<file path="config.mk">
export PLATFORM = ihp-sg13g2
export DESIGN_NAME = passcode_keypad
export DESIGN_NICKNAME = d
export VERILOG_FILES = /design/src/rtl/passcode_keypad.sv
export SDC_FILE = /design/constraint.sdc
export NUM_CORES = 1
export LEC_CHECK = 0
export ABC_AREA = 1
export BUFFER_PORTS_ARGS = -buffer_cell sg13g2_buf_2
export CORE_MARGIN = 20
export CORE_UTILIZATION = 51
export CTS_BUF_LIST = sg13g2_buf_2 sg13g2_buf_4 sg13g2_buf_8
export DETAILED_ROUTE_END_ITERATION = 8
export PLACE_DENSITY = 0.75
export SYNTH_ARGS = -nofsm -noshare
export SYNTH_HDL_FRONTEND = slang
export SYNTH_SLANG_ARGS = --single-unit
</file>
<file path="constraint.sdc">
create_clock -name clk -period 1.2 [get_ports clk]
set_input_delay 0.06 -clock clk [delete_from_list [all_inputs] [get_ports clk]]
set_output_delay 0.06 -clock clk [all_outputs]
set_load 0.05 [all_outputs]
</file>
<file path="src/rtl/passcode_keypad.sv">
// passcode_keypad: debounced digit-entry front end for the passcode checker.
// Define KEYPAD_TIMEOUT_EN to abort attempts that stall longer than TIMEOUT_CYCLES.
module passcode_keypad #(
    parameter int DEBOUNCE_CYCLES = 16,
    parameter int CODE_LEN        = 3,
    parameter int TIMEOUT_CYCLES  = 1000
) (
    input  logic       clk,
    input  logic       clr,
    input  logic       btn,
    input  logic [3:0] sw,
    input  logic       rearm,
    output logic [3:0] din,
    output logic       digit_valid,
    output logic [2:0] digit_count,
    output logic       code_done,
    output logic       entry_abort,
    output logic [1:0] entry_state
);
    typedef enum logic [1:0] {IDLE = 2'b00, COLLECT = 2'b01, DONE = 2'b10} state_t;

    state_t      state, state_n;
    logic        s1, s2, deb, deb_q, press;
    logic [15:0] cnt;
    logic [3:0]  din_n;
    logic [2:0]  count_n;
    logic        valid_n, done_n;

    always_ff @(posedge clk or posedge clr) begin
        if (clr) begin
            s1    <= 1'b0;
            s2    <= 1'b0;
            deb   <= 1'b0;
            deb_q <= 1'b0;
            cnt   <= '0;
        end else begin
            s1    <= btn;
            s2    <= s1;
            deb_q <= deb;
            if (s2 == deb) begin
                cnt <= '0;
            end else if (cnt == 16'(DEBOUNCE_CYCLES - 1)) begin
                deb <= ~deb;
                cnt <= '0;
            end else begin
                cnt <= cnt + 16'd1;
            end
        end
    end

    // Only the rising edge of the debounced level is a key event.
    assign press       = deb & ~deb_q;
    assign entry_state = state;

`ifdef KEYPAD_TIMEOUT_EN
    localparam int TW = $clog2(TIMEOUT_CYCLES + 1);
    logic [TW-1:0] timer, timer_n;
    logic          abort_n;
`endif

    always_comb begin
        state_n = state;
        din_n   = din;
        valid_n = 1'b0;
        count_n = digit_count;
        done_n  = 1'b0;
`ifdef KEYPAD_TIMEOUT_EN
        abort_n = 1'b0;
        timer_n = (state == COLLECT) ? timer + TW'(1) : '0;
`endif
        if (state == DONE) begin
            count_n = rearm ? 3'd0 : digit_count;
            state_n = rearm ? IDLE : DONE;
        end else if (press) begin
            din_n   = sw;
            valid_n = 1'b1;
            count_n = digit_count + 3'd1;
            done_n  = (count_n == 3'(CODE_LEN));
            state_n = done_n ? DONE : COLLECT;
`ifdef KEYPAD_TIMEOUT_EN
            timer_n = '0;
`endif
        end
`ifdef KEYPAD_TIMEOUT_EN
        // A press on the expiry cycle is handled above and therefore wins.
        else if (state == COLLECT && timer == TW'(TIMEOUT_CYCLES - 1)) begin
            abort_n = 1'b1;
            count_n = 3'd0;
            state_n = IDLE;
            timer_n = '0;
        end
`endif
    end

    always_ff @(posedge clk or posedge clr) begin
        if (clr) begin
            state       <= IDLE;
            din         <= '0;
            digit_valid <= 1'b0;
            digit_count <= '0;
            code_done   <= 1'b0;
        end else begin
            state       <= state_n;
            din         <= din_n;
            digit_valid <= valid_n;
            digit_count <= count_n;
            code_done   <= done_n;
        end
    end

`ifdef KEYPAD_TIMEOUT_EN
    always_ff @(posedge clk or posedge clr) begin
        if (clr) begin
            timer       <= '0;
            entry_abort <= 1'b0;
        end else begin
            timer       <= timer_n;
            entry_abort <= abort_n;
        end
    end
`else
    assign entry_abort = 1'b0;
`endif
endmodule

</file>
==> Yosys cells after proc, flatten, opt, wreduce, memory -nomap -nowiden <==
Index checks and enable logic that the tools add are counted.
W data, S select, Z words.
{ "classes": {"mux": 13, "n_reduce_logical": 4, "n_addsub": 2, "n_bitwise": 5, "eq_ne": 5} }
{ "op_table": {"columns": ["op", "n"], "rows": [
  ["$mux W16", 2],
  ["$add A16 B1 Y16 const B", 1],
  ["$eq A16 B4 Y1 const B", 1],
  ["$mux W3", 3],
  ["$mux W2", 4],
  ["$reduce_and A2 Y1", 3],
  ["$mux W1", 4],
  ["$not A1 Y1", 4],
  ["$add A3 B1 Y3 const B", 1],
  ["$eq A3 B2 Y1 const B", 1],
  ["$eq A2 B2 Y1 const B", 1],
  ["$ne A2 B2 Y1 const B", 1],
  ["$reduce_bool A2 Y1", 1],
  ["$and A1 B1 Y1", 1],
  ["$eq A1 B1 Y1", 1]
]} }
{ "word_totals": {"out_inout_bits": 12, "ff_bits": 31, "wordCells": 39, "in_bits": 8} }

==> Longest topological paths before layout <==
Gate-level depths: netlist (run 1).
{ "depth": {"ltp_word": 5, "ltp_mapped": 9, "depth_no_buf": 9} }

==> Worst setup path before layout (run 1) <==
OpenSTA, ideal clock, no wires.
{ "synth_timing": {"path_kind": "reg2reg", "startpoint": "register cnt[0]", "endpoint": "register cnt[15]", "arrival_time_ns": 1.198, "path_buffers": 0, "t_required_ns": 1.081, "slack_ns": -0.117, "synth_period_minus_slack_ns": 1.317, "stages_incl_launch_ff": 10, "setup_ns": 0.119, "path_cell_list": "dfrbpq_1 -> nand2_2 -> nor3_2 -> nand4_1 -> nor3_2 -> nand4_1 -> nor3_2 -> nand2_2 -> nand2b_2 -> nor2b_2"} }
{ "synth_between": {"elab_chain_len": 3, "elab_cells_between_ends": 4, "classes_between": "add/sub: 1; eq/ne: 1; mux: 2"} }
{ "synth_rtl": {"columns": ["element", "line_no", "source"], "rows": [
  ["start, declared", "24", "logic [15:0] cnt;"],
  ["start signal, assigned", "46", "cnt <= cnt + 16'd1;"],
  ["$add A16 B1 Y16 or $eq A16 B4 Y1 (tied branches)", "46, 42", null],
  ["$mux W16 (*)", "42", "end else if (cnt == 16'(DEBOUNCE_CYCLES - 1)) begin"],
  ["$mux W16 (*)", "40", "if (s2 == deb) begin"]
]} }
Mark *: on every way between the ends. The rest lies on a longest branch, timed or not.
A chain may end at the register's enable or synchronous reset.

==> Worst setup path after layout (run 1) <==
{ "layout_timing": {"startpoint": "register cnt[1]", "endpoint": "register cnt[15]"} }
The elaborated chain is that of the path after synthesis.

==> impl_metrics.py, run 1 <==
metrics = {
    "run_status": {
        "status": "complete, but fails checks",
        "violations": "setup timing",
    },
    "timing": {
        "rsz0062_at_grt": "true",
        "drv_slew": 0,
        "drv_fanout": 0,
        "layout_setup_ws_ns": -0.0760,
        "max_slew_margin_pct": 89.0,
        "max_freq_ghz": 0.784,
        "hold_viol_final": 0,
        "min_period_ns": 1.28,
        "finalSetupViolations": 4,
        "worst_pin_slew_ns": 0.277,
        "skew_ns": 0.00503,
        "period_share_pct": 106,
    },
    "finish": {
        "seqCellArea_mm2": 0.00152,
        "layout-drive-gt1-share_pct": 29.0,
        "instances_no_fill": 183,
        "nets": 186,
        "multiInputGateArea_um2": 771,
        "diodes": 0,
        "nFillCells": 193,
        "area_growth_pct": 23.3,
    },
    "clock_network": {
        "clockBufferDepth": 2,
        "cts.sinks": 31,
        "h-tree-depth": 3,
        "cts_tree": "built",
        "cts_buffers": 9,
        "cts_root_buf": "buf_2",
        "path_clk_slew_ns": 0.06,
        "clk_latency_ns": 0.24,
    },
    "placement": {
        "dp_worst_setup_slack_ns": -0.0392,
        "hpwl_um": 2900,
        "place_congestion": 0.524,
        "dp_cells": 156,
        "portBuffers": 18,
    },
    "detailed_routing": {
        "drt-metal2-wl_um": 2270,
        "routed_wl_um": 4000,
        "drt_iter0_markers": 45,
        "routed-wl-metal3_um": 1650,
        "wl_metal4_um": 83,
        "first_pass_iters": 4,
        "drc_errors": 0,
        "top_layer_used": "Metal4",
        "wire_per_inst_um": 21.8,
        "routed_via_density": 5.58,
        "routed-via-count": 1022,
        "ant_nets": 0,
    },
    "power": {
        "power_mw": 1.96,
        "power_density_mw_per_mm2": 669,
        "clkPwrFrac_pct": 25.1,
        "internal_power_mw": 1.67,
        "p_seq_share_pct": 71.4,
        "netSwitchingPower_uw": 296,
        "leakagePower_nw": 108,
        "p_sw_share_pct": 15.1,
        "power_frac_comb_pct": 3.5,
        "ir_worst_vdd_mv": 4.08,
    },
    "die": {
        "dieArea_mm2": 0.0117,
        "nWellTaps": 0,
        "core-area_mm2": 0.00435,
        "die_h_um": 108,
        "fp.dieW_um": 108,
        "io_pins": 20,
        "initial_utilization_pct": 54.7,
        "std_cell_rows": 17,
    },
    "yosys": {
        "syn-cell-area_mm2": 0.00238,
        "yosysSeqAreaShare_pct": 63.9,
        "syn-num-nets": 135,
        "synth_area_leaders": "dfrbpq_1 (64%), nor2_1 (5.2%), nor3_1 (5.0%)",
        "synth_seq_cells": 31,
        "synth.top_cell.area_share_pct": 63.9,
        "synth.avg_cell_area_um2": 18.7,
        "yosys_warnings": 1,
        "synth_cell_type_count": 22,
        "netlist_instances": 127,
        "synth_area_leader_cell": "dfrbpq_1",
    },
    "worst_setup_path": {
        "arrival_ns": 1.40,
        "cp-end-kind": "register",
        "path_max_fanout": 4,
        "path_class": "reg2reg",
        "crit_path_start_kind": "register",
        "critPathRequiredTime_ns": 1.33,
    },
    "grt": {
        "antenna_found_initial": 0,
        "grtUsageTotal_pct": 5.00,
        "grt_pass1_vias": 1037,
        "grt_start_max_net_pins": 9,
        "grt_first_pass_wirelength_um": 6360,
        "grt_overflow": 0,
    },
    "job": {
        "maxCapViolations": 0,
    },
    "worst_hold_path": {
        "hp-class": "in2reg",
    },
}
-- cell type report --
type	instances	area share, %
Multi-Input combinational cell	75	26.3
Timing Repair Buffer	42	13.2
Inverter	18	3.47
Clock inverter	1	0.186
Clock buffer	15	4.64
Tie cell	1	0.248
Sequential cell	31	52.0
-- power groups by stage --
| stage | Clock [mW] | Sequential (mW) | Combinational [mW] |
|---|---|---|---|
| 3_3_place_gp | 0 | 1.42 | 0.0526 |
| 2_1_floorplan | 0 | 1.43 | 0.0266 |
| 4_1_cts | 0.505 | 1.40 | 0.0610 |
| 6_report | 0.493 | 1.40 | 0.0690 |
| 3_5_place_dp | 0 | 1.42 | 0.0556 |
| 5_1_grt | 0.545 | 1.40 | 0.0762 |
-- registers in the layout, summed over array words and instances (netlist names) --
name	flops
digit_valid	1
deb_q	1
entry_state	2
deb	1
code_done	1
din	4
s2	1
cnt	16
digit_count	3
s1	1
-- layer usage --
layer   up-vias  global-route usage, %
Metal1      543                      -
Metal2      463                   12.9
Metal3       16                   7.65
Metal4        0                  0.162
Metal5        -                      0
-- logic make-up after synthesis --
kind of cell    Yosys count  share of synthesized area [%]
simple gates             58                           22.7
xor+xnor                  1                          0.611
buf+inv                  20                           4.73
flops                    31                           63.9
other cells               1                          0.305
mux                       4                           3.05
compound gates           12                           4.73
-- path summary, 6_finish.rpt --
| path | slack [ns] | endpoint | cells past startpoint | from |
|---|---|---|---|---|
| worst max-delay path | -0.08 | cnt[15]$_DFF_PP0_ | 9 | cnt[1]$_DFF_PP0_ |
| worst min-delay path | 0.08 | entry_state[1]$_DFFE_PP0P_ | 3 | rearm |
| worst max register to register | -0.08 | cnt[15]$_DFF_PP0_ | 9 | cnt[1]$_DFF_PP0_ |
| worst min register to register | 0.20 | s2$_DFF_PP0_ | 0 | s1$_DFF_PP0_ |
| max in group asynchronous | 0.77 | cnt[5]$_DFF_PP0_ | 3 | clr |
| min in group asynchronous | 0.16 | digit_count[1]$_DFFE_PP0P_ | 2 | clr |
-- what timing repair did --
action | in CTS | in global routing
endpoints found under the hold margin | 1 | 4
setup buffers | 5 | 1
cloned | 0 | 0
hold buffers | 1 | 4
endpoints found under the setup margin | 3 | 6
pin swaps | 0 | 2
resized for setup | 3 | 8
-- per-stage QoR --
| step | hold WS, ns | TNS (ns) | area [um^2] | utilization (%) |
|---|---|---|---|---|
| CTS | 0.00191 | -0.0868 | 2830 | 65.0 |
| global route | 0.0508 | -0.779 | 2930 | 67.4 |
| floorplan | 0.0922 | -0.182 | 2380 | - |
| finish | 0.0827 | -0.197 | 2930 | 67.4 |
| detailed placement | 0.153 | -0.0686 | 2620 | 60.3 |
| global placement | 0.152 | 0 | 2620 | 60.3 |
-- cells in the mapped netlist --
library cell   n
a21o_1         1
a21oi_1        3
and2_1         1
and3_1         1
buf_1          2
dfrbpq_1      31
inv_1         18
mux2_1         4
nand2_1        6
nand2_2        2
nand2b_2       1
nand3_1        2
nand4_1        2
nor2_1        17
nor2b_1        5
nor2b_2        1
nor3_1        13
nor3_2         4
nor4_1         3
o21ai_1        8
tielo          1
xnor2_1        1
-- layout by cell type (no fill, tap or decap), types with 3 or more instances in the layout --
master / instances
mux2_1: 4
buf_2: 35
nor2_1: 15
dfrbpq_1: 29
nor2b_1: 4
nor4_1: 3
a21oi_1: 3
o21ai_1: 8
inv_1: 17
nor3_1: 10
nor3_2: 7
nand2_1: 6
dlygate4sd3_1: 5
buf_1: 17
-- critical path: stages, from the launching register on --
cell      delay, ns
dfrbpq_1       0.20
nand2_2        0.06
nor3_2         0.08
nand4_1        0.15
nor3_2         0.11
nand4_1        0.17
nor3_2         0.17
nand2_2        0.09
nand2b_2       0.04
nor2b_2        0.09
(Power assumes the default switching activity.)
==> run 2: changes to the inputs <==
--- a/config.mk
+++ b/config.mk
@@ -6,12 +6,15 @@
 export NUM_CORES = 1
 export LEC_CHECK = 0
 export ABC_AREA = 1
+export ABC_CLOCK_PERIOD_IN_PS = 1200
 export BUFFER_PORTS_ARGS = -buffer_cell sg13g2_buf_2
+export CELL_PAD_IN_SITES_DETAIL_PLACEMENT = 1
+export CELL_PAD_IN_SITES_GLOBAL_PLACEMENT = 2
 export CORE_MARGIN = 20
-export CORE_UTILIZATION = 51
+export CORE_UTILIZATION = 35
 export CTS_BUF_LIST = sg13g2_buf_2 sg13g2_buf_4 sg13g2_buf_8
 export DETAILED_ROUTE_END_ITERATION = 8
-export PLACE_DENSITY = 0.75
+export PLACE_DENSITY = 0.74
 export SYNTH_ARGS = -nofsm -noshare
 export SYNTH_HDL_FRONTEND = slang
 export SYNTH_SLANG_ARGS = --single-unit
==> run 2 against run 1 <==
Effect of this change:
- the run still ends with setup timing unresolved
- first-iteration DRC count fell by 53%
- via count is 1.3% lower
- final area fell by 0.37%
- clock power increased by 30%
- critical endpoint unchanged
==> impl_metrics.py, run 2 (same netlist as run 1, synthesis figures left out) <==
metrics = {
    "run_status": {
        "status": "complete, but fails checks",
        "violations": "setup timing",
    },
    "clock_network": {
        "cts_root_buf": "buf_4",
        "cts_buffers": 9,
        "h-tree-depth": 3,
        "cts.sinks": 31,
        "clk_latency_ns": 0.22,
        "path_clk_slew_ns": 0.04,
        "clockBufferDepth": 2,
        "cts_tree": "built",
    },
    "timing": {
        "timing.hold.ws_ns": 0.0339,
        "layout_setup_ws_ns": -0.0569,
        "max_freq_ghz": 0.796,
        "finalSetupViolations": 3,
        "period_share_pct": 105,
        "skew_ns": 0.00763,
        "worst_pin_slew_ns": 0.376,
        "min_period_ns": 1.26,
        "max_slew_margin_pct": 85.0,
        "rsz0062_at_grt": "true",
        "drv_slew": 0,
        "hold_viol_final": 0,
        "drv_fanout": 0,
    },
    "placement": {
        "hpwl_um": 3070,
        "dp_cells": 157,
        "place_congestion": 0.491,
        "dp_worst_setup_slack_ns": -0.0755,
        "portBuffers": 18,
    },
    "power": {
        "power_density_mw_per_mm2": 722,
        "leakagePower_nw": 220,
        "ir_worst_vdd_mv": 5.38,
    },
    "worst_setup_path": {
        "path_max_fanout": 4,
        "r2r_cells": 9,
        "cp_cell_sequence": "nand2_2 -> nor3_2 -> nand4_1 -> nor3_2 -> nand4_1 -> nor3_2 -> nand2_2 -> nand2b_2 -> nor2b_2",
        "rrSetupSlack_ns": -0.06,
        "crit_family": "simple AND/OR/NAND/NOR gates",
        "critPathMostFrequentCell": "nor3_2",
        "critPathRequiredTime_ns": 1.30,
        "arrival_ns": 1.36,
        "r2r-start": "cnt[1]$_DFF_PP0_",
        "path_class": "reg2reg",
        "crit_path_start_kind": "register",
        "r2r-end": "cnt[15]$_DFF_PP0_",
        "cp-end-kind": "register",
        "cp_slowest_cell": "dfrbpq_2",
        "crit_buf_inv": 0,
        "slowest_delay_ns": 0.19,
    },
    "detailed_routing": {
        "ant_nets": 0,
        "drt_iter0_markers": 21,
        "routed_via_density": 5.54,
        "routed_wl_um": 4220,
        "routed-via-count": 1009,
        "wire_per_inst_um": 23.2,
        "drc_errors": 0,
        "first_pass_iters": 4,
    },
    "worst_hold_path": {
        "worstHoldEndpoint": "din[0]$_DFFE_PP0P_",
        "hp-class": "in2reg",
        "worstHoldStart": "sw[0]",
        "min_path_cells": 2,
    },
    "finish": {
        "layout-drive-gt1-share_pct": 28.6,
        "reg_top3": "cnt: 16 flops, din: 4 flops, digit_count: 3 flops",
        "postLayoutCoreUtil_pct": 44.8,
        "regMostFlops": "cnt",
        "area_growth_pct": 22.8,
        "nets": 185,
        "instances_no_fill": 182,
        "final_common_cell": "dfrbpq_1",
        "mostFrequentLayoutCells": "dfrbpq_1 (27), buf_2 (25), buf_1 (21)",
        "largest_reg_flops": 16,
        "diodes": 0,
    },
    "grt": {
        "busiest_layer": "Metal2",
        "grt_start_max_net_pins": 9,
        "metal3_usage_pct": 6.62,
        "metal2_usage_pct": 10.6,
        "grt_overflow": 0,
        "grt_pass1_vias": 1136,
        "antenna_found_initial": 0,
        "grtUsageTotal_pct": 4.18,
        "grt_first_pass_wirelength_um": 6960,
        "grtUsagemetal4_pct": 0,
    },
    "die": {
        "std_cell_rows": 21,
        "die_h_um": 122,
        "core-area_mm2": 0.00652,
        "initial_utilization_pct": 36.5,
        "dieArea_mm2": 0.0150,
        "nWellTaps": 0,
        "io_pins": 20,
        "fp.dieW_um": 122,
    },
    "job": {
        "maxCapViolations": 0,
    },
}
[run 2: changes by cell type in the layout (fill, tap and decap cells not counted), moves of 3 or more]
cell           delta
buf_1             +4
nor3_2            -3
buf_2            -10
buf_4             +9
nor3_1            +3
dlygate4sd3_1     -4
[run 2: power by group]
part	total (mW)	switching [mW]	internal (mW)
clock network	0.639	0.267	0.372
logic	0.0612	0.0405	0.0207
registers	1.41	0.00496	1.40
total	2.11	0.313	1.79
[run 2: worst max-delay path by stage]
stage | endpoint | depth (start not counted) | start | slack [ns]
6_report | cnt[15]$_DFF_PP0_ | 9 | cnt[1]$_DFF_PP0_ | -0.06
4_1_cts | cnt[15]$_DFF_PP0_ | 9 | cnt[1]$_DFF_PP0_ | -0.06
5_1_grt | cnt[15]$_DFF_PP0_ | 9 | cnt[1]$_DFF_PP0_ | -0.19
2_1_floorplan | cnt[15]$_DFF_PP0_ | 9 | cnt[1]$_DFF_PP0_ | -0.11
3_3_place_gp | cnt[15]$_DFF_PP0_ | 9 | cnt[1]$_DFF_PP0_ | -0.009
3_5_place_dp | cnt[15]$_DFF_PP0_ | 9 | cnt[1]$_DFF_PP0_ | -0.08
[run 2: repair_timing]
action                                  CTS  global route
hold endpoints to repair                  1             0
resized for setup                         5             4
gates cloned                              0             0
pin swaps                                 0             1
setup buffers                             9             2
hold buffers                              1             0
endpoints found under the setup margin    4            10
[run 2: layout make-up]
type | count | area [um^2]
Inverter | 18 | 102
Multi-Input combinational cell | 75 | 753
Timing Repair Buffer | 41 | 341
Clock buffer | 15 | 185
Fill cell | 457 | 3600
Clock inverter | 1 | 5.44
Sequential cell | 31 | 1530
Tie cell | 1 | 7.26
[run 2: stage by stage]
step | instance area [um^2] | power (mW) | TNS (ns)
3_5_place_dp | 2630 | 1.48 | -0.140
6_report | 2920 | 2.11 | -0.0710
3_3_place_gp | 2630 | 1.48 | -0.0155
4_1_cts | 2920 | 2.12 | -0.0794
5_1_grt | 2920 | 2.18 | -0.734
2_1_floorplan | 2380 | 1.45 | -0.182
[run 2: worst reg2reg max path, delay by kind of cell (launching register included)]
family	cells	stage delay (ns)
simple gates	9	0.97
flops	1	0.19
[run 2: per-layer routing]
| metal | vias up | wire length [um] |
|---|---|---|
| Metal5 | - | 0 |
| Metal4 | 0 | 13 |
| Metal3 | 4 | 1740 |
| Metal2 | 463 | 2470 |
| Metal1 | 542 | - |
